## config.mk

```make
export PLATFORM = ihp-sg13g2
export DESIGN_NAME = bus_addr_seq
export DESIGN_NICKNAME = d
export VERILOG_FILES = /design/src/rtl/bus_addr_pkg.sv /design/src/rtl/bus_wrap_mask.sv /design/src/rtl/bus_addr_seq.sv
export SDC_FILE = /design/constraint.sdc
export NUM_CORES = 1
export LEC_CHECK = 0
export BUFFER_PORTS_ARGS = -buffer_cell sg13g2_buf_2
export CORE_MARGIN = 18
export CORE_UTILIZATION = 29
export DETAILED_ROUTE_END_ITERATION = 6
export PLACE_DENSITY_LB_ADDON = 0.05
export SLEW_MARGIN = 20
export SYNTH_ARGS = -nofsm -noshare
export SYNTH_HDL_FRONTEND = slang
export SYNTH_SLANG_ARGS = --single-unit
export TNS_END_PERCENT = 10
```

## constraint.sdc

```tcl
create_clock -name Clk -period 1.68 [get_ports Clk]
set_input_delay 0.084 -clock Clk [delete_from_list [all_inputs] [get_ports Clk]]
set_output_delay 0.084 -clock Clk [all_outputs]
set_load 0.02 [all_outputs]
```

## src/rtl/bus_addr_pkg.sv

```systemverilog
// Shared types and helpers for the bus address sequencer.
// Holds the FSM state enum, the burst-type codes and a power-of-two check.
package bus_addr_pkg;

    typedef enum logic {
        IDLE  = 1'b0,
        BURST = 1'b1
    } state_t;

    localparam logic BURST_INCR = 1'b0;
    localparam logic BURST_WRAP = 1'b1;

    function automatic logic is_pow2(input logic [31:0] v);
        return (v != 32'd0) && ((v & (v - 32'd1)) == 32'd0);
    endfunction

endpackage

```

## src/rtl/bus_wrap_mask.sv

```systemverilog
// Wrap-window mask for a burst: (len+1)*STEP-1 for a legal wrapping burst,
// all ones otherwise. Ports: len, wrap in; mask out (combinational).
module bus_wrap_mask
    import bus_addr_pkg::*;
#(
    parameter int WIDTH = 64,
    parameter int LEN_W = 4,
    parameter int STEP  = 8
) (
    input  logic [LEN_W-1:0] len,
    input  logic             wrap,
    output logic [WIDTH-1:0] mask
);

    localparam logic [WIDTH-1:0] STEP_W = WIDTH'(STEP);

    logic [31:0]      beats;
    logic [WIDTH-1:0] span;

    assign beats = 32'(len) + 32'd1;
    assign span  = WIDTH'(beats) * STEP_W;

    // A non power-of-two beat count degrades to an incrementing burst.
    assign mask = (wrap == BURST_WRAP && is_pow2(beats))
                ? span - WIDTH'(1)
                : '1;

endmodule

```

## src/rtl/bus_addr_seq.sv

```systemverilog
// Burst address sequencer: loadable address, strided stepping, beat counter,
// incrementing/wrapping bursts. Ports: Clk, Reset, ld/Din, start/len/wrap,
// adv, oe in; Dout (gated address), busy, last, done out.
module bus_addr_seq
    import bus_addr_pkg::*;
#(
    parameter int WIDTH = 64,
    parameter int LEN_W = 4,
    parameter int STEP  = 8
) (
    input  logic             Clk,
    input  logic             Reset,
    input  logic             ld,
    input  logic [WIDTH-1:0] Din,
    input  logic             start,
    input  logic [LEN_W-1:0] len,
    input  logic             wrap,
    input  logic             adv,
    input  logic             oe,
    output logic [WIDTH-1:0] Dout,
    output logic             busy,
    output logic             last,
    output logic             done
);

    localparam logic [WIDTH-1:0] STEP_W = WIDTH'(STEP);

    state_t           state;
    logic [WIDTH-1:0] addr;
    logic [LEN_W-1:0] rem;
    logic             wrap_q;
    logic [WIDTH-1:0] mask_q;
    logic [WIDTH-1:0] mask_d;
    logic [WIDTH-1:0] inc_addr;
    logic [WIDTH-1:0] next_addr;

    bus_wrap_mask #(
        .WIDTH (WIDTH),
        .LEN_W (LEN_W),
        .STEP  (STEP)
    ) u_mask (
        .len   (len),
        .wrap  (wrap),
        .mask  (mask_d)
    );

    assign inc_addr = addr + STEP_W;

    // Bits above the window hold; bits inside it roll over.
    assign next_addr = (wrap_q == BURST_WRAP)
                     ? ((addr & ~mask_q) | (inc_addr & mask_q))
                     : inc_addr;

    always_ff @(posedge Clk or posedge Reset) begin
        if (Reset) begin
            state  <= IDLE;
            addr   <= '0;
            rem    <= '0;
            wrap_q <= BURST_INCR;
            mask_q <= '0;
            done   <= 1'b0;
        end else begin
            done <= 1'b0;
            if (ld) begin
                addr  <= Din;
                state <= IDLE;
                rem   <= '0;
            end else if (start && state == IDLE) begin
                rem    <= len;
                wrap_q <= wrap;
                mask_q <= mask_d;
                state  <= BURST;
            end else if (adv) begin
                if (state == IDLE) begin
                    addr <= inc_addr;
                end else begin
                    addr <= next_addr;
                    if (rem == '0) begin
                        state <= IDLE;
                        done  <= 1'b1;
                    end else begin
                        rem <= rem - LEN_W'(1);
                    end
                end
            end
        end
    end

    assign busy = (state == BURST);
    assign last = busy && (rem == '0);
    assign Dout = oe ? addr : '0;

endmodule

```

# Word level (Yosys, flattened, before mapping)
# Cells that the tools add are included.
[totals] reg_bits=135 in_bits=75 out_inout_bits=67 wordCells=55
[classes] n_addsub=5 n_eq_ne=2 muxes=22 bitwise=7 n_reduce_logical=13
[ops] operator="$mux 64" n=7
[ops] operator="$and 64x64->64" n=2
[ops] operator="$add 64x4->64 const B" n=1
[ops] operator="$not 64->64" n=1
[ops] operator="$or 64x64->64" n=1
[ops] operator="$sub 35x1->36 const B" n=1
[ops] operator="$and 32x32->32" n=1
[ops] operator="$logic_not 32->1" n=1
[ops] operator="$reduce_bool 32->1" n=1
[ops] operator="$sub 32x1->32 const B" n=1
[ops] operator="$mux 4" n=5
[ops] operator="$mux 1" n=10
[ops] operator="$reduce_bool 3->1" n=2
[ops] operator="$add 4x1->5 const B" n=1
[ops] operator="$logic_and 1x1->1" n=4
[ops] operator="$logic_not 4->1" n=1
[ops] operator="$reduce_and 2->1" n=2
[ops] operator="$sub 4x1->4 const B" n=1
[ops] operator="$ne 3x3->1 const B" n=1
[ops] operator="$reduce_and 3->1" n=1
[ops] operator="$ne 2x2->1 const B" n=1
[ops] operator="$not 1->1" n=2
[ops] operator="$reduce_bool 2->1" n=1

# Longest topological paths before layout
# Gate-level depths: netlist of run 1.
[depth] word_depth=8 mapped_depth=9 ltp_nobuf=6

# By module
# From an unflattened synthesis of run 1, not the netlist that was laid out.
[hier_totals] cells_unflattened=738 hier_area_um2=13277.7
[modules_own_cells] mod="bus_addr_seq" n_inst=1 cells_each=667 area_each_um2=12731.6 seq_area_each_um2=6466.5
[modules_own_cells] mod="bus_wrap_mask" n_inst=1 cells_each=71 area_each_um2=546.1 seq_area_each_um2=0.0

# Worst setup path after synthesis of run 1
# Ideal clock, no wire load.
[synth_timing] path_kind="reg2reg" startpoint="register state, in the netlist busy" endpoint="register addr[45]" setup_time_ps=126 arrival_ps=1244 required_ps=1554 slack_ps=310 path_stages_with_launch=10 n_path_buf=3 synth_period_minus_slack_ps=1370 cell_sequence="dfrbpq_1 nand2b_1 and4_1 buf_1 nand3_1 buf_4 buf_4 nor3_1 xnor2_1 o21ai_1"
[synth_via] elab_chain_cells=4 elab_cells_between_ends=8 classes_between="eq/ne (1); mux (4); bitwise (1); reduce/logical (2)"
[synth_lines] item="start: declaration" line_no="bus_addr_seq.sv:28" source="state_t state;"
[synth_lines] item="start signal: assignment" line_no="bus_addr_seq.sv:56" source="state <= IDLE;"
[synth_lines] item="start signal: assignment" line_no="bus_addr_seq.sv:66" source="state <= IDLE;"
[synth_lines] item="start signal: assignment" line_no="bus_addr_seq.sv:72" source="state <= BURST;"
[synth_lines] item="$mux 64 / $not 1->1 (equally long branches)"
[synth_lines] item="$mux 64 / $logic_and 1x1->1 (equally long branches)" line_no="bus_addr_seq.sv:73, bus_addr_seq.sv:68"
[synth_lines] item="$mux 64 / $ne 2x2->1 (equally long branches)"
[synth_lines] item="$mux 64 / $reduce_and 2->1 (equally long branches)"
[synth_lines] item="end signal: assignment" line_no="bus_addr_seq.sv:65" source="addr <= Din;"
[synth_lines] item="end signal: assignment" line_no="bus_addr_seq.sv:75" source="addr <= inc_addr;"
[synth_lines] item="end signal: assignment" line_no="bus_addr_seq.sv:77" source="addr <= next_addr;"
[synth_lines] item="end: declaration" line_no="bus_addr_seq.sv:29" source="logic [WIDTH-1:0] addr;"
# Several ways; a longest one is shown, not always the timed one. The select of a mux whose other input is x is not followed.
# A chain may end at the register's enable or synchronous reset.

# Worst setup path after layout of run 1
[layout_timing] startpoint="register addr[17]" endpoint="register addr[41]"
[layout_via] elab_chain_cells=8
[layout_lines] item="$add 64x4->64 *" line_no="bus_addr_seq.sv:47" source="assign inc_addr = addr + STEP_W;"
[layout_lines] item="$and 64x64->64" line_no="bus_addr_seq.sv:51" source="? ((addr & ~mask_q) | (inc_addr & mask_q))"
[layout_lines] item="$or 64x64->64" line_no="bus_addr_seq.sv:51"
[layout_lines] item="$mux 64" line_no="bus_addr_seq.sv:51"
[layout_lines] item="$mux 64 *" line_no="bus_addr_seq.sv:74" source="if (state == IDLE) begin"
[layout_lines] item="$mux 64 *" line_no="bus_addr_seq.sv:73" source="end else if (adv) begin"
[layout_lines] item="$mux 64 *" line_no="bus_addr_seq.sv:68" source="end else if (start && state == IDLE) begin"
[layout_lines] item="$mux 64 *" line_no="bus_addr_seq.sv:64" source="if (ld) begin"
# Mark *: on every way between the ends. The rest lies on a longest branch, timed or not. The select of a mux whose other input is x is not followed.

==> results of run 1 <==
[worst paths after layout]
check | start | end | slack [ns] | depth (start not counted)
setup / recovery | addr[17]$_DFFE_PP0P_ | addr[41]$_DFFE_PP0P_ | 0.07 | 8
hold / removal | len[3] | mask_q[6]$_DFFE_PP0P_ | 0.02 | 3
setup reg to reg | addr[17]$_DFFE_PP0P_ | addr[41]$_DFFE_PP0P_ | 0.07 | 8
hold reg to reg | mask_q[3]$_DFFE_PP0P_ | mask_q[3]$_DFFE_PP0P_ | 0.30 | 2
max in group asynchronous | Reset | addr[15]$_DFFE_PP0P_ | 1.04 | 4
min in group asynchronous | Reset | done$_DFF_PP0_ | 0.18 | 2
[sequential cells by signal, summed over array words and instances, names as in the netlist]
register  cells
busy          1
done          1
mask_q        5
wrap_q        1
addr         64
rem           4
[synthesized netlist by cell type (3+ instances only)]
cell type / count
nand3_1: 16
nor2_1: 18
or2_1: 5
nor4_2: 4
o21ai_1: 65
nand2_1: 76
and3_1: 4
inv_1: 21
nand4_1: 13
and4_1: 8
nor3_1: 15
xnor2_1: 40
nand2b_1: 3
buf_2: 3
dfrbpq_1: 76
buf_4: 3
xor2_1: 21
nor4_1: 8
and2_1: 70
buf_1: 29
a21oi_1: 10
mux2_1: 10
[worst min-delay path: cells and delay by family]
family | cells | cell delay [ns]
AO/OA/AOI/OAI | 1 | 0.07
buffers and inverters | 2 | 0.13
[through the flow]
stage | utilization | hold WS (ns) | setup slack [ns] | instance area, µm²
floorplan | - | 0.183 | 0.0670 | 8130
global placement | 0.344 | 0.253 | 0.0721 | 9550
detailed placement | 0.344 | 0.252 | 0.0355 | 9550
CTS | 0.412 | 0.000962 | 0.0204 | 11500
global route | 0.414 | 0.0170 | -0.0377 | 11500
finish | 0.414 | 0.0175 | 0.0674 | 11500
[power groups by stage]
| stage | Clock (mW) | Sequential, mW | Combinational (mW) |
|---|---|---|---|
| after floorplan | 0 | 2.71 | 0.348 |
| after global placement | 0 | 2.74 | 0.564 |
| after detailed placement | 0 | 2.74 | 0.562 |
| after CTS | 2.08 | 2.72 | 0.667 |
| after global routing | 2.15 | 2.74 | 0.726 |
| final | 2.03 | 2.72 | 0.657 |
[cell type report]
| class | instances | area, µm² | share of cell area |
|---|---|---|---|
| multi-input combinational | 393 | 4000 | 0.348 |
| sequential | 76 | 3720 | 0.324 |
| timing repair buffer | 268 | 2890 | 0.251 |
| clock buffer | 17 | 749 | 0.0651 |
| inverter | 21 | 114 | 0.00994 |
| clock inverter | 4 | 21.8 | 0.00189 |
[logic make-up after synthesis]
group / count (synthesis) / share of synthesized area
buffers and inverters: 57 / 0.0516
AO/OA/AOI/OAI: 75 / 0.0837
multiplexers: 10 / 0.0223
flip-flops: 76 / 0.458
AND/OR/NAND/NOR: 247 / 0.276
XOR/XNOR: 61 / 0.109
[routing by layer]
metal,vias up,part of all wire
Metal5,-,0
Metal4,0,0.0096
Metal3,30,0.47
Metal2,1901,0.52
Metal1,2306,-
[timing repair]
item | in CTS | in global routing
setup buffers | 0 | 2
hold buffers | 70 | 0
hold endpoints to repair | 69 | 0
resized for setup | 0 | 3
endpoints found under the setup margin | 0 | 23
==> reports/metrics.csv, run 1 <==
metric;value;unit
status;finished, violations left;
failing checks;max-fanout violations;
Placed Cells;686;
core footprint;27800;µm²
Seq pwr share;0.503;
via count;4237;
die footprint;41400;µm²
syn avg cell area;15.5;µm²
nets@finish;852;
total congestion overflow;0;
number of global-route vias before repair;4646;
Clk pwr share;0.376;
Max-Cap Viols;0;
Slew HR;0.882;
Required @ worst endpoint;1.85;ns
residual DRC count;0;
Worst Setup End Kind;flip-flop;
Synth area leader;dfrbpq_1;
CP cell instances;nand4_1 -> nor4_2 -> nand4_1 -> buf_2 -> buf_1 -> nor3_1 -> xnor2_1 -> o21ai_1;
Buf/Inv on CP;2;
Ant. Diodes;0;
Final period util;0.960;
top-area cell type share of the netlist area;0.458;
Seq cells post-synth;76;
filler instances;1780;
Cell Area, Synth;8130;µm²
Post-DRT Antenna Nets;0;
most common cell after layout, fill and taps aside;buf_2;
Metal3 Track Usage GR;0.115;
Metal4 WL;199;µm
RSZ-0062 raised after global routing;true;
CTS H-tree depth;4;
total negative slack;0;ns
Netlist cell types;28;
yosys warns;1;
Worst Max-Slew Pin Slew;0.297;ns
pin count of the biggest net entering global routing;17;
routed wl Metal3;9.85;mm
Hold Path Class;input port to flip-flop;
Clock Path Buffers;2;
Worst Skew;0.00721;ns
pwr/cell area;471;nW/µm²
die width;203;µm
worst setup path category;flip-flop to flip-flop;
GR peak layer;Metal2;
crit path time final;1.61;ns
total power;5.41;mW
Synth Net Count;601;
Die Y;203;µm
fin. max-slew vios;0;
fraction of layout cells with a size suffix above 1;0.230;
ranking of synthesized cells by area;dfrbpq_1, and2_1, o21ai_1, xnor2_1, nand2_1;
DRT iter0 DRCs;130;
vias per inst;5.44;
sequential share of the synthesized area;0.458;
fin cells;779;
clock sinks;76;
hpwl dp;16.4;mm
Tap Cells;0;
cts bufs inserted;17;
root buffer cell;buf_8;
CP peak stage delay;0.25;ns
internal cell power;4.39;mW
most frequent CP cell;nand4_1;
Metal4 Use GR;0.00119;
slowest stage cell on the critical path;nand4_1;
switch share;0.190;
Routed WL;20.7;mm
critical path peak fanout;7;
initial antenna violation count;0;
Avg WL per Cell;26.6;µm
synth-to-layout area growth;41.5;%
row count;44;
peak supply drop;13.1;mV
GRT Metal2 Usage;0.160;
Leakage Power;1090;nW
DRT Metal2 WL;10.7;mm
clk slew on worst S/H paths;0.03;ns
Hold Vio Cnt, Final;0;
Initial Util;0.293;
CP Launch Type;flip-flop;
crit-path leading delay family;simple AND/OR/NAND/NOR gates;
max-fanout violation count;1;
I/O pin cnt;142;
Logic pwr share;0.121;
Synth Instances;526;
Global Route Usage Sum;0.0678;
Setup Viol. Count Final;0;
Worst EP arrival;1.79;ns
clock latency at the later pin of the worst-skew pair;0.30;ns
CTS tree;built;
predominant post-synthesis flop cell;dfrbpq_1;
Initial DRT Pass Iterations;4;
Peak Freq;0.620;GHz
most frequent cells in the layout;buf_2, nand2_1, dfrbpq_1;
gp weighted congestion;0.527;
first-pass GRT wire length;31.5;mm
Net Switching;1.03;mW
IO buf count;141;
(Power assumes the default switching activity.)
==> run 2: changes to the inputs <==
--- a/config.mk
+++ b/config.mk
@@ -10,6 +10,7 @@
 export CORE_UTILIZATION = 29
 export DETAILED_ROUTE_END_ITERATION = 6
 export PLACE_DENSITY_LB_ADDON = 0.05
+export RECOVER_POWER = 50
 export SLEW_MARGIN = 20
 export SYNTH_ARGS = -nofsm -noshare
 export SYNTH_HDL_FRONTEND = slang
==> run 2 against run 1 <==
Compared with the run above:
- the run still ends with max-fanout violations unresolved
- largest power group unchanged
- power decreased by 0.34%
- clock-buffer cell count unchanged
- first-iteration DRC count increased by 31%
- critical endpoint unchanged
- sequential power about the same
- clock power about the same
- sequential share of layout area increased by 0.22 points
- cell count unchanged
- final area decreased by 0.66%
- worst setup slack improved by 0.0012 ns
- clock skew decreased by 0.00071 ns
- combinational power decreased by 2%
==> reports/metrics.csv, run 2 (synthesis results as in run 1) <==
metric;value;unit;change
nets@finish;852;;unchanged
Peak Freq;0.621;GHz;about the same
total negative slack;0;ns;unchanged
Largest Register;addr;;
Avg WL per Cell;26.6;µm;-0.31%
fin. max-slew vios;0;;unchanged
biggest regs;addr x64, mask_q x5, rem x4;;
Max-Cap Viols;0;;unchanged
filler instances;1786;;+0.34%
Hold Vio Cnt, Final;0;;unchanged
Global Route Usage Sum;0.0678;;unchanged
I/O pin cnt;142;;unchanged
Required @ worst endpoint;1.85;ns;about the same
Hold Path Class;input port to flip-flop;;
Leakage Power;1090;nW;+0.18%
core footprint;27800;µm²;unchanged
RSZ-0062 raised after global routing;true;;
first-pass GRT wire length;31.5;mm;unchanged
most frequent CP cell;nand4_1;;
CTS H-tree depth;4;;unchanged
Clock Path Buffers;2;;unchanged
die footprint;41400;µm²;unchanged
pre-CTS setup slack;0.0355;ns;unchanged
total congestion overflow;0;;unchanged
Worst Skew;0.00651;ns;-0.000705 ns
status;finished, violations left;;
Final period util;0.959;;about the same
Tap Cells;0;;unchanged
root buffer cell;buf_8;;
max-fanout violation count;1;;unchanged
Worst Max-Slew Pin Slew;0.301;ns;+0.00406 ns
Multi-input gate area;4000;µm²;unchanged
Worst EP arrival;1.78;ns;about the same
peak supply drop;13.0;mV;-0.59%
failing checks;max-fanout violations;;
Post-DRT Antenna Nets;0;;unchanged
Hold Crit Start;len[3];;
fraction of layout cells with a size suffix above 1;0.186;;-0.0436
Die Y;203;µm;unchanged
Slew HR;0.880;;-0.00162
pwr/cell area;472;nW/µm²;+0.33%
residual DRC count;0;;unchanged
initial antenna violation count;0;;unchanged
die width;203;µm;unchanged
post-layout util;0.411;;-0.00274
CP cell instances;nand4_1 -> nor4_2 -> nand4_1 -> buf_2 -> buf_1 -> nor3_1 -> xnor2_1 -> o21ai_1;;
Initial DRT Pass Iterations;4;;unchanged
CTS tree;built;;
Routed WL;20.7;mm;-0.31%
most frequent cells in the layout;buf_2, buf_1, nand2_1, dfrbpq_1;;
max reg flops;64;;unchanged
CP peak stage delay;0.25;ns;about the same
Setup crit start;addr[17]$_DFFE_PP0P_;;
flip-flop and latch area;3720;µm²;unchanged
synth-to-layout area growth;40.5;%;
clk slew on worst S/H paths;0.03;ns;about the same
worst setup path category;flip-flop to flip-flop;;
via count;4215;;-0.52%
crit path time final;1.61;ns;-0.00122 ns
IO buf count;141;;unchanged
setup ws final;0.0686;ns;+0.00122 ns
clock sinks;76;;unchanged
critical path peak fanout;7;;unchanged
vias per inst;5.41;;-0.52%
row count;44;;unchanged
CP Launch Type;flip-flop;;
Ant. Diodes;0;;unchanged
number of global-route vias before repair;4646;;unchanged
DRT iter0 DRCs;170;;+31%
slowest stage cell on the critical path;nand4_1;;
most common cell after layout, fill and taps aside;buf_2;;
cts bufs inserted;17;;unchanged
Setup Viol. Count Final;0;;unchanged
clock latency at the later pin of the worst-skew pair;0.30;ns;about the same
reg-to-reg critical path startpoint;addr[17]$_DFFE_PP0P_;;
Initial Util;0.293;;unchanged
Worst Setup End Kind;flip-flop;;
pin count of the biggest net entering global routing;17;;unchanged
hpwl dp;16.4;mm;unchanged
gp weighted congestion;0.527;;unchanged
## run 2: cell count changes in the layout (fill, tap and decap cells not counted)
| cell | delta |
|---|---|
| buf_8 | -1 |
| buf_1 | +34 |
| buf_2 | -33 |
## run 2: what timing repair did
item,4_1_cts,5_1_grt
hold endpoints to repair,69,0
resized for setup,0,3
hold buffers,70,0
setup endpoints to repair,0,23
setup buffers,0,2
## run 2: final timing paths
path	depth (start not counted)	endpoint	slack (ns)
max	8	addr[41]$_DFFE_PP0P_	0.07
min	3	mask_q[6]$_DFFE_PP0P_	0.01
max reg2reg	8	addr[41]$_DFFE_PP0P_	0.07
min reg2reg	2	mask_q[3]$_DFFE_PP0P_	0.30
max in group asynchronous	5	addr[27]$_DFFE_PP0P_	0.89
min in group asynchronous	2	done$_DFF_PP0_	0.14
## run 2: through the flow
step	hold slack, ns	power [mW]	instance area (µm²)	cells
6_report	0.0143	5.40	11400	779
5_1_grt	0.0170	5.60	11400	779
4_1_cts	0.000962	5.47	11500	777
3_5_place_dp	0.252	3.30	9550	686
3_3_place_gp	0.253	3.31	9550	686
2_1_floorplan	0.183	3.05	8130	526
## run 2: worst max-delay path, delay by kind of cell (launching register included)
family,cells,cell delay (ns)
AND/OR/NAND/NOR,4,0.74
buffers and inverters,2,0.31
flip-flops,1,0.23
XOR/XNOR,1,0.12
AO/OA/AOI/OAI,1,0.07
## run 2: cell type report
type,instances,share of cell area
Sequential cell,76,0.326
Clock buffer,17,0.0656
Multi-Input combinational cell,393,0.350
Clock inverter,4,0.00191
Inverter,21,0.0100
Timing Repair Buffer,268,0.246
## run 2: per-layer routing
metal	up-vias	routed length, µm	share of wire	global-route usage
Metal1	2308	-	-	-
Metal2	1874	10600	0.51	0.160
Metal3	33	9790	0.47	0.115
Metal4	0	305	0.015	0.00119
Metal5	-	0	0	0
## run 2: where the power goes
group,internal (mW),switching (mW)
combinational,0.336,0.306
sequential,2.61,0.115
clock,1.43,0.599
total,4.37,1.02
==> run 3: changes to the inputs <==
--- a/config.mk
+++ b/config.mk
@@ -8,6 +8,7 @@
 export BUFFER_PORTS_ARGS = -buffer_cell sg13g2_buf_2
 export CORE_MARGIN = 18
 export CORE_UTILIZATION = 29
+export CTS_BUF_LIST = sg13g2_buf_8
 export DETAILED_ROUTE_END_ITERATION = 6
 export PLACE_DENSITY_LB_ADDON = 0.05
 export RECOVER_POWER = 50
==> constraint.sdc (replaced) <==
create_clock -name Clk -period 1.6 [get_ports Clk]
set_input_delay 0.08 -clock Clk [delete_from_list [all_inputs] [get_ports Clk]]
set_output_delay 0.08 -clock Clk [all_outputs]
set_load 0.02 [all_outputs]
==> run 3 against run 2 <==
Compared with the run above:
- the flow still finishes with violations (max-fanout violations)
- fmax rose by 9.4%
- core utilization fell by 3.4 points
- flip-flop and latch count did not move
- die area did not move
- combinational power fell by 3.1%
- final area fell by 8.2%
- power fell by 12%
- worst setup slack improved by 0.058 ns
- clock-buffer cell count did not move
- sequential power rose by 5%
- critical endpoint is now addr[52]$_DFFE_PP0P_
- largest power group unchanged
- highest routed layer unchanged
==> reports/metrics.csv, run 3 (synthesis results as in run 1) <==
metric;value;unit;change
crit path time final;1.47;ns;-0.138 ns
clock sinks;76;;unchanged
critical path depth in cells;8;;unchanged
die footprint;41400;µm²;unchanged
reg2reg path depth;8;;unchanged
residual DRC count;0;;unchanged
CTS H-tree depth;4;;unchanged
reg-to-reg critical path startpoint;addr[4]$_DFFE_PP0P_;;
pwr/cell area;455;nW/µm²;-3.6%
setup ws final;0.127;ns;+0.0582 ns
Setup Viol. Count Final;0;;unchanged
most frequent cells in the layout;buf_2, buf_1, nand2_1;;
gp weighted congestion;0.537;;+2.0%
critical path peak fanout;8;;+1
vias per inst;5.59;;+3.3%
clk slew on worst S/H paths;0.03;ns;about the same
fin. max-slew vios;0;;unchanged
Ant. Diodes;0;;unchanged
total congestion overflow;0;;unchanged
most frequent CP cell;and4_1;;
slowest stage cell on the critical path;and4_1;;
CP cell instances;and4_1 -> and4_1 -> nand3_1 -> buf_4 -> buf_1 -> nor3_1 -> xnor2_1 -> o21ai_1;;
Clock Path Buffers;2;;unchanged
Worst Skew;0.00445;ns;-0.00206 ns
Routed WL;20.3;mm;-2.1%
failing checks;max-fanout violations;;
Die Y;203;µm;unchanged
synth-to-layout area growth;29.0;%;
post-layout util;0.377;;-0.0339
Slew HR;0.899;;+0.0188
IO buf count;141;;unchanged
cts bufs inserted;17;;unchanged
Peak Freq;0.679;GHz;+9.4%
hold depth;3;;unchanged
CTS tree;built;;
Max-Cap Viols;0;;unchanged
status;finished, violations left;;
row count;44;;unchanged
DRT iter0 DRCs;177;;+4.1%
CP Launch Type;flip-flop;;
fraction of layout cells with a size suffix above 1;0.200;;+0.0136
pin count of the biggest net entering global routing;17;;unchanged
first-pass GRT wire length;30.9;mm;-1.8%
via count;4199;;-0.38%
Tap Cells;0;;unchanged
most common cell after layout, fill and taps aside;buf_2;;
number of global-route vias before repair;4521;;-2.7%
hpwl dp;16.5;mm;+0.48%
biggest regs;addr x64, mask_q x5, rem x4;;
Hold Path Class;input port to flip-flop;;
Global Route Usage Sum;0.0665;;-0.00127
initial antenna violation count;0;;unchanged
worst hold path endpoint;addr[30]$_DFFE_PP0P_;;
Final period util;0.921;;-0.0384
root buffer cell;buf_8;;
RSZ-0062 raised after global routing;false;;
total negative slack;0;ns;unchanged
Hold Vio Cnt, Final;0;;unchanged
Post-DRT Antenna Nets;0;;unchanged
Buf/Inv on CP;2;;unchanged
pre-CTS setup slack;-0.0454;ns;-0.0809 ns
Worst Setup End Kind;flip-flop;;
max-fanout violation count;1;;unchanged
core footprint;27800;µm²;unchanged
Worst Max-Slew Pin Slew;0.254;ns;-0.0470 ns
RR Endpoint;addr[52]$_DFFE_PP0P_;;
crit-path leading delay family;simple AND/OR/NAND/NOR gates;;
Required @ worst endpoint;1.71;ns;-0.14 ns
Avg WL per Cell;27.0;µm;+1.6%
nets@finish;824;;-3.3%
clock latency at the later pin of the worst-skew pair;0.23;ns;-0.07 ns
Worst EP arrival;1.58;ns;-0.20 ns
CP peak stage delay;0.24;ns;about the same
Hold Crit Start;Din[30];;
max reg flops;64;;unchanged
Largest Register;addr;;
Initial Util;0.293;;unchanged
Initial DRT Pass Iterations;6;;+2
die width;203;µm;unchanged
r2r setup slk;0.13;ns;+0.06 ns
peak supply drop;20.4;mV;+57%
worst setup path category;flip-flop to flip-flop;;
I/O pin cnt;142;;unchanged
Leakage Power;1120;nW;+2.5%
-- run 3: cell count changes in the layout (fill, tap and decap cells not counted), sizes merged --
cell         previous run  this run
dlygate4sd3            70        23
buf                   215       234
-- run 3: what timing repair did --
action                                  in CTS  in global routing
hold buffers                                17                  6
pin swaps                                    1                  3
endpoints found under the setup margin       9                 38
setup buffers                                2                  4
endpoints found under the hold margin       17                  6
resized for setup                            1                  7
-- run 3: area by class of cell --
cell class,instances,area [µm²]
fillers,1873,17300
repair buffers,240,2190
clock inverters,4,21.8
multi-input cells,393,4030
inverters,21,114
flip-flops and latches,76,3730
clock buffers,17,401
-- run 3: per-layer routing --
| metal | wire length, µm | global-route usage |
|---|---|---|
| Metal4 | 151 | 0 |
| Metal5 | 0 | 0 |
| Metal2 | 10400 | 0.157 |
| Metal3 | 9710 | 0.114 |
-- run 3: how the worst max path moves through the flow --
stage	endpoint	from
global route	addr[40]$_DFFE_PP0P_	addr[9]$_DFFE_PP0P_
finish	addr[52]$_DFFE_PP0P_	addr[4]$_DFFE_PP0P_
detailed placement	addr[41]$_DFFE_PP0P_	addr[18]$_DFFE_PP0P_
floorplan	addr[45]$_DFFE_PP0P_	busy$_DFFE_PP0P_
CTS	addr[41]$_DFFE_PP0P_	addr[8]$_DFFE_PP0P_
global placement	addr[25]$_DFFE_PP0P_	addr[8]$_DFFE_PP0P_
-- run 3: worst min-delay path: stages --
cell,delay (ns)
buf_2,0.06
nand2_1,0.04
o21ai_1,0.04
-- run 3: where the power goes --
group	total (mW)	switching, mW	internal [mW]
sequential	2.85	0.108	2.74
combinational	0.623	0.324	0.299
clock	1.31	0.525	0.780
-- run 3: through the flow --
step	std cells	hold WS, ns	power (mW)	instance area [µm²]
floorplan	526	0.179	3.20	8130
detailed placement	701	0.248	3.47	9630
CTS	741	0.000586	4.83	10400
finish	751	0.0160	4.77	10500
global route	751	0.000692	4.98	10500
global placement	701	0.246	3.47	9630
